## src/rtl/systolic_ctrl.sv

```systemverilog
// Sequencer for a 2x2 output-stationary systolic array: clears it, feeds skewed operands, drains, captures results.
// States: IDLE wait start | CLR clear accumulators | FEED skewed operands | DRAIN zero operands | FLUSH wait done | OUT hold result
module systolic_ctrl #(
  parameter int datawith   = 16,
  parameter int array_size = 2,
  parameter int DRAIN_CYC  = 3,
  parameter int TIMEOUT    = 15
) (
  input  logic                  clk,
  input  logic                  rst,
  input  logic                  start,
  input  logic [4*datawith-1:0] a_mat,
  input  logic [4*datawith-1:0] b_mat,
  output logic                  busy,
  output logic                  arr_rst_n,
  output logic                  systolic_en,
  output logic                  read_all_data,
  output logic [2*datawith-1:0] data_in,
  output logic [2*datawith-1:0] weight_in,
  input  logic [4*datawith-1:0] array_result,
  input  logic                  array_done,
  output logic [4*datawith-1:0] res_data,
  output logic                  res_valid,
  input  logic                  res_ready,
  output logic                  err
);

  localparam int FEED_STEPS = 2 * array_size - 1;
  localparam int CNT_MAX = (TIMEOUT > DRAIN_CYC) ?
                           ((TIMEOUT > FEED_STEPS) ? TIMEOUT : FEED_STEPS) :
                           ((DRAIN_CYC > FEED_STEPS) ? DRAIN_CYC : FEED_STEPS);
  localparam int CW = $clog2(CNT_MAX + 1);

  typedef enum logic [2:0] {
    IDLE,
    CLR,
    FEED,
    DRAIN,
    FLUSH,
    OUT
  } state_t;

  state_t                state, state_nxt;
  logic [CW-1:0]         cnt, cnt_nxt;
  logic [4*datawith-1:0] a_q, a_nxt;
  logic [4*datawith-1:0] b_q, b_nxt;
  logic [4*datawith-1:0] res_nxt;
  logic                  err_nxt;
  logic                  busy_nxt, arr_rst_n_nxt, en_nxt, rad_nxt, valid_nxt;
  logic [2*datawith-1:0] din_nxt, win_nxt;
  int                    k;

  always_ff @(posedge clk or posedge rst) begin
    if (rst) begin
      state         <= IDLE;
      cnt           <= '0;
      a_q           <= '0;
      b_q           <= '0;
      busy          <= 1'b0;
      arr_rst_n     <= 1'b0;
      systolic_en   <= 1'b0;
      read_all_data <= 1'b0;
      data_in       <= '0;
      weight_in     <= '0;
      res_data      <= '0;
      res_valid     <= 1'b0;
      err           <= 1'b0;
    end else begin
      state         <= state_nxt;
      cnt           <= cnt_nxt;
      a_q           <= a_nxt;
      b_q           <= b_nxt;
      busy          <= busy_nxt;
      arr_rst_n     <= arr_rst_n_nxt;
      systolic_en   <= en_nxt;
      read_all_data <= rad_nxt;
      data_in       <= din_nxt;
      weight_in     <= win_nxt;
      res_data      <= res_nxt;
      res_valid     <= valid_nxt;
      err           <= err_nxt;
    end
  end

  always_comb begin
    state_nxt = state;
    cnt_nxt   = cnt;
    a_nxt     = a_q;
    b_nxt     = b_q;
    res_nxt   = res_data;
    err_nxt   = err;
    case (state)
      IDLE: begin
        if (start) begin
          state_nxt = CLR;
          a_nxt     = a_mat;
          b_nxt     = b_mat;
          err_nxt   = 1'b0;
        end
      end
      CLR: begin
        state_nxt = FEED;
        cnt_nxt   = CW'(FEED_STEPS - 1);
      end
      FEED: begin
        if (cnt == '0) begin
          if (DRAIN_CYC > 0) begin
            state_nxt = DRAIN;
            cnt_nxt   = CW'(DRAIN_CYC - 1);
          end else begin
            state_nxt = FLUSH;
            cnt_nxt   = CW'(TIMEOUT - 1);
          end
        end else begin
          cnt_nxt = cnt - 1'b1;
        end
      end
      DRAIN: begin
        if (cnt == '0) begin
          state_nxt = FLUSH;
          cnt_nxt   = CW'(TIMEOUT - 1);
        end else begin
          cnt_nxt = cnt - 1'b1;
        end
      end
      FLUSH: begin
        // array_done wins over a coincident terminal count
        if (array_done || cnt == '0) begin
          state_nxt = OUT;
          res_nxt   = array_result;
          err_nxt   = !array_done;
        end else begin
          cnt_nxt = cnt - 1'b1;
        end
      end
      OUT: begin
        if (res_valid && res_ready) state_nxt = IDLE;
      end
      default: state_nxt = IDLE;
    endcase
  end

  // Outputs are decoded from the next state so they can be registered without adding latency.
  always_comb begin
    busy_nxt      = (state_nxt != IDLE);
    arr_rst_n_nxt = (state_nxt != CLR);
    en_nxt        = (state_nxt == FEED) || (state_nxt == DRAIN) || (state_nxt == FLUSH);
    rad_nxt       = (state_nxt == FLUSH);
    valid_nxt     = (state_nxt == OUT);
    din_nxt       = '0;
    win_nxt       = '0;
    k             = 0;
    if (state_nxt == FEED) begin
      k = FEED_STEPS - 1 - int'(cnt_nxt);
      for (int i = 0; i < 2; i++) begin
        if (k >= i && k - i <= 1)
          din_nxt[i*datawith +: datawith] = a_q[(2*i + (k - i))*datawith +: datawith];
      end
      for (int j = 0; j < 2; j++) begin
        if (k >= j && k - j <= 1)
          win_nxt[j*datawith +: datawith] = b_q[(2*(k - j) + j)*datawith +: datawith];
      end
    end
  end

endmodule

```

## config.mk

```make
export PLATFORM = ihp-sg13g2
export DESIGN_NAME = systolic_ctrl
export DESIGN_NICKNAME = d
export VERILOG_FILES = /design/src/rtl/systolic_ctrl.sv
export SDC_FILE = /design/constraint.sdc
export NUM_CORES = 1
export LEC_CHECK = 0
export ABC_AREA = 1
export BUFFER_PORTS_ARGS = -buffer_cell sg13g2_buf_1
export CORE_UTILIZATION = 53
export DETAILED_ROUTE_END_ITERATION = 7
export PLACE_DENSITY_LB_ADDON = 0.08
export SYNTH_ARGS = -nofsm -noshare
export SYNTH_HDL_FRONTEND = slang
export SYNTH_SLANG_ARGS = --single-unit
```

## constraint.sdc

```tcl
create_clock -name clk -period 7.1 [get_ports clk]
set_clock_uncertainty 0.1 [all_clocks]
set_input_delay 0.355 -clock clk [delete_from_list [all_inputs] [get_ports clk]]
set_output_delay 0.355 -clock clk [all_outputs]
set_load 0.02 [all_outputs]
```

# ---- Word level (Yosys, flattened, before mapping)
# Index checks and enable logic that the tools add are counted.
dict set report classes {
  n_addsub 5
  order_cmp 4
  n_eq_ne 12
  shift 4
  muxes 19
  n_reduce_logical 14
}
# operator n
set ops {}
lappend ops {{$mux W16} 4}
lappend ops {{$mux W32} 2}
lappend ops {{$shiftx A64 B10 Y16} 1}
lappend ops {{$shiftx A64 B12 Y16} 1}
lappend ops {{$shiftx A64 B32 Y16} 1}
lappend ops {{$shiftx A64 B9 Y16} 1}
lappend ops {{$pmux W3 S6} 1}
lappend ops {{$pmux W4 S4} 1}
lappend ops {{$mux W3} 5}
lappend ops {{$eq A3 B2 Y1 const B} 4}
lappend ops {{$eq A3 B3 Y1 const B} 4}
lappend ops {{$mux W4} 3}
lappend ops {{$add A7 B2 Y8 const B} 1}
lappend ops {{$add A3 B6 Y7 const A} 1}
lappend ops {{$le A6 B2 Y1 const B} 1}
lappend ops {{$sub A5 B2 Y6 const B} 1}
lappend ops {{$ge A5 B1 Y1 const B} 1}
lappend ops {{$ge A5 B2 Y1 const B} 1}
lappend ops {{$le A5 B2 Y1 const B} 1}
lappend ops {{$sub A2 B4 Y5 const A} 1}
lappend ops {{$logic_not A4 Y1} 1}
lappend ops {{$ne A2 B2 Y1 const B} 2}
lappend ops {{$reduce_and A2 Y1} 2}
lappend ops {{$sub A4 B1 Y4 const B} 1}
lappend ops {{other kinds (11)} 16}
dict set report word_totals {
  ff_bits 269
  elab_cells 71
}

# ---- Longest topological paths before layout
dict set report depth {
  depth_word 10
  depth_mapped 17
  mapped_depth_nobuf 14
}

# ---- Worst setup path before layout
# No wires, ideal clock.
dict set report synth_timing {
  path_type {input -> register}
  start {input port array_done}
  end {register data_in[15]}
  setup_ns 0.121
  arrival_ns 1.347
  required_time_ns 6.879
  slack_ns 5.532
  stages 14
  path_buffers 3
  cell_sequence {inv_1 > nor2b_2 > nand2_2 > nand2_2 > nand2_2 > nand2_2 > nand2_2 > nand2_2 > buf_8 > nand3_1 > nand2b_1 > buf_4 > buf_16 > a21oi_2}
}
dict set report synth_via {
  elab_chain_len 8
  elab_cells_between_ends 13
  cone_classes {add/sub (1); order compare (2); eq/ne (1); shift (1); mux (6); reduce/logical (2)}
}
# item line
set synth_rtl {}
lappend synth_rtl {{start, declared} 21} ;# input logic array_done,
lappend synth_rtl {{$logic_or A1 B1 Y1 (*)} 128} ;# if (array_done || cnt == '0) begin
lappend synth_rtl {{$mux W4 (*)} 128}
lappend synth_rtl {{$pmux W4 S4 (*)} 92} ;# case (state)
lappend synth_rtl {{named net cnt_nxt[1]} 44} ;# logic [CW-1:0] cnt, cnt_nxt;
lappend synth_rtl {{$sub A2 B4 Y5 (*)} 154} ;# k = FEED_STEPS - 1 - int'(cnt_nxt);
lappend synth_rtl {{parallel branches: the longest is 2 deep, another holds $shiftx A64 B9 Y16} n/a}
lappend synth_rtl {{$mux W16 (*)} 156} ;# if (k >= i && k - i <= 1)
lappend synth_rtl {{$mux W32 (*)} 153} ;# if (state_nxt == FEED) begin
lappend synth_rtl {{named net din_nxt[15]} 50} ;# logic [2*datawith-1:0] din_nxt, win_nxt;
lappend synth_rtl {{end signal, assigned} 77} ;# data_in <= din_nxt;
lappend synth_rtl {{end, declared} 18} ;# output logic [2*datawith-1:0] data_in,
# Mark *: on every way through the listed nets, which the timed path passes.
# A chain may end at the register's enable or synchronous reset.

# ---- Worst setup path in the final report
dict set report layout_timing {
  start {register state[0]}
  end {register weight_in[0]}
}
dict set report layout_via {
  elab_chain_len 7
  elab_cells_between_ends 21
  cone_classes {add/sub (1); order compare (2); eq/ne (6); shift (1); mux (9); reduce/logical (2)}
}
# item line
set layout_rtl {}
lappend layout_rtl {{start, declared} 43} ;# state_t state, state_nxt;
lappend layout_rtl {{start signal, assigned} 69} ;# state <= state_nxt;
lappend layout_rtl {{parallel branches: the longest is 6 deep, another holds $sub A2 B4 Y5} n/a}
lappend layout_rtl {{$mux W32 (*)} 153}
lappend layout_rtl {{named net win_nxt[0]} 50}
lappend layout_rtl {{end signal, assigned} 78} ;# weight_in <= win_nxt;
lappend layout_rtl {{end, declared} 19} ;# output logic [2*datawith-1:0] weight_in,
# Marks and branches as above.

==> results by group <==
Run status
  • Status: finished clean

Hold path
  • Hold/Removal Path Class: in2reg

Power
  • Switch Pwr: 0.001796 W
  • P_int: 0.004483 W
  • Switching part of the total: 28.60%
  • Clock power frac: 21.7%
  • Share of power burned in registers: 48.8%
  • Tot Pwr: 0.006281 W
  • VDD IR-drop max: 0.005694 V
  • Combinational share of power: 29.5%
  • Power density over the cells: 248.5 nW/µm²
  • Leakage: 969.4 nW

Clock network
  • Hold_buf cts: 0
  • Deepest clock path buffer count: 3
  • CTS buffer count: 43
  • Cts repair resizes: 0
  • CTS sink count: 269
  • Clock Pin Slew Worst Setup and Hold Paths: 30 ps
  • CTS Root Buffer Type: buf_8
  • Post-CTS Setup Inserts: 0
  • H-tree levels: 3
  • CTS tree: built
  • Clock latency on the worst-skew pair: 300 ps

Drt
  • Final WL: 43670 µm
  • Detail-routed net length per standard cell: 30.43 µm
  • Vias: 8274
  • DRT iter0 DRCs: 388
  • Residual DRC count: 0
  • Antenna-violating nets left: 0
  • Via density: 5.766
  • TritonRoute pass-1 iters: 4

STA
  • Final Hold Fails: 0
  • Max Slew Vio Count: 0
  • Hold slack final: 126.4 ps
  • RSZ-0062 raised after global routing: false
  • Final worst path period share: 30.73%
  • Max transition margin: 84.28%
  • Setup TNS: 0 ps
  • Minimum clock period: 2182 ps
  • Setup WS post-layout: 4918 ps
  • Worst slew pin tran: 394.1 ps
  • Final setup fails: 0
  • Pins over their fanout limit: 0
  • Fmax: 0.4583 GHz

Worst setup path
  • Kind of critical path: reg2reg
  • Crit path cell chain: nor2_2 > nand2_2 > nor2b_2 > nand2_2 > nand2_2 > nand2_1 > nand2_2 > inv_2 > nand2_2 > nand3_1 > nand2b_1 > buf_1 > buf_1 > a21oi_1
  • Slowest-stage cell, CP: nand2b_1
  • Buf+Inv Stages, Crit Path: 3
  • CP most frequent cell: nand2_2
  • Crit start category: register
  • CP Capture Type: register
  • Reg2Reg Setup Slack: 4920 ps
  • CP delay by family, top: simple AND/OR/NAND/NOR gates
  • Critical-path maximum fanout: 8
  • Crit path required time: 7170 ps
  • Max stage delay on crit path: 290 ps
  • Worst Path Arrival: 2250 ps

Placed design
  • Final RePlAce weighted congestion: 0.6014
  • Worst slack at placement: 4786 ps
  • I/O Buffers: 330
  • HPWL after DPL: 34920 µm

Synthesis
  • Count of cell types in the netlist: 26
  • Syn nets: 1191
  • Register area share after synthesis: 63.88%
  • Post-Synthesis Mean Instance Area: 20.76 µm²
  • Mapped Area: 20630 µm²
  • Flop and latch count out of synthesis: 269
  • Mapped Cells: 994
  • Main flop type after synthesis: dfrbpq_1
  • Ys Warns: 1

Floorplanning
  • Row cnt: 51
  • Tap Count: 0
  • Die width: 232.3 µm
  • Starting density of the core: 54.38%
  • Core area: 37940 µm²
  • Num ports: 331
  • Die ar.: 53960 µm²
  • Die H: 232.3 µm

Global routing
  • GR peak layer: Metal2
  • GR Util Metal4: 0.1856%
  • Grt Metal3 use: 17.60%
  • Pin count of the biggest net entering global routing: 9
  • Total global routing overflow: 0
  • Metal2 usage: 25.17%
  • First-pass GRT wire length: 66020 µm
  • Vias in the first global route: 8965
  • Gr usage total: 10.55%
  • Antenna violations before repair: 0

Run
  • Max cap viols: 0

Final layout
  • Area of the multi-input gates: 6323 µm²
  • # fillers: 1789
  • Diode count: 0
  • Most frequent cells in the layout: 451 x buf_1, 269 x dfrbpq_1, 139 x nand2_1, 130 x mux2_1, 101 x a21oi_1
  • # nets final: 1627
  • Commonest non-fill, non-tap cell in the layout: buf_1
  • FF/Latch Area: 13180 µm²
  • Share of cells above drive strength 1: 7.666%
  • Area Overhead vs Synth: 22.50%
kinds of logic (layout without fill, tap and decap cells):
logic type | count (synthesis) | in the layout | synth area share (%)
compound gates | 184 | 184 | 8.736
xor+xnor | 1 | 1 | 0.07036
buf+inv | 141 | 582 | 5.479
flops | 269 | 269 | 63.88
mux | 130 | 130 | 11.43
simple gates | 269 | 269 | 10.40
per-layer routing:
metal | part of all wire [%] | routed length (µm)
Metal5 | 0 | 0
Metal4 | 1.9 | 835
Metal3 | 48 | 20810
Metal2 | 50 | 22020
path summary, 6_finish.rpt:
| path | cells past startpoint | start | end |
|---|---|---|---|
| worst max-delay path | 14 | state[0] | weight_in[0] |
| worst min-delay path | 3 | a_mat[12] | a_q[12] |
| worst max register to register | 14 | state[0] | weight_in[0] |
| worst min register to register | 2 | b_q[47] | b_q[47] |
| max in group asynchronous | 7 | rst | b_q[57] |
| min in group asynchronous | 2 | rst | res_data[6] |
stage by stage:
stage / std cells / area (µm²) / util [%]
floorplan: 994 / 20630 / -
global placement: 1385 / 23220 / 61.21
detailed placement: 1385 / 23220 / 61.21
CTS: 1435 / 25270 / 66.62
global route: 1435 / 25270 / 66.62
finish: 1435 / 25270 / 66.62
cell usage after synthesis, types with 11 or more instances:
master | number | share of area [%]
buf_2 | 11 | 0.48
nand2_2 | 21 | 1.1
o21ai_1 | 35 | 1.5
nor2_2 | 22 | 1.2
buf_1 | 37 | 1.3
mux2_1 | 130 | 11
nand2_1 | 139 | 4.9
a22oi_1 | 35 | 1.8
a21oi_1 | 101 | 4.4
inv_1 | 78 | 2.1
dfrbpq_1 | 269 | 64
nor2_1 | 71 | 2.5
a21oi_2 | 13 | 0.91
area by class of cell:
cell class / instances / share of cell area, %
sequential: 269 / 52.14
multi-input combinational: 584 / 25.02
timing repair buffer: 451 / 12.95
clock buffer: 50 / 8.112
inverter: 81 / 1.780
worst register-to-register path: cells and delay by family, from the launching register on:
| family | cells | stage delay [ps] |
|---|---|---|
| compound gates | 1 | 120 |
| buf+inv | 3 | 590 |
| flops | 1 | 220 |
| simple gates | 10 | 1040 |
power by group through the flow:
stage               Clock [W]  Combinational [W]  Sequential [W]
finish                0.00136            0.00186         0.00306
global route          0.00143            0.00207         0.00311
CTS                   0.00137            0.00186         0.00307
detailed placement          0            0.00185         0.00308
global placement            0            0.00183         0.00307
floorplan                   0            0.00133         0.00320
flip-flops by register name, indices dropped and copies added, names as in the netlist, 3 cells and up:
| register | cells |
|---|---|
| weight_in | 32 |
| cnt | 4 |
| data_in | 32 |
| state | 3 |
| b_q | 64 |
| a_q | 64 |
| res_data | 64 |
(Power assumes the default switching activity.)
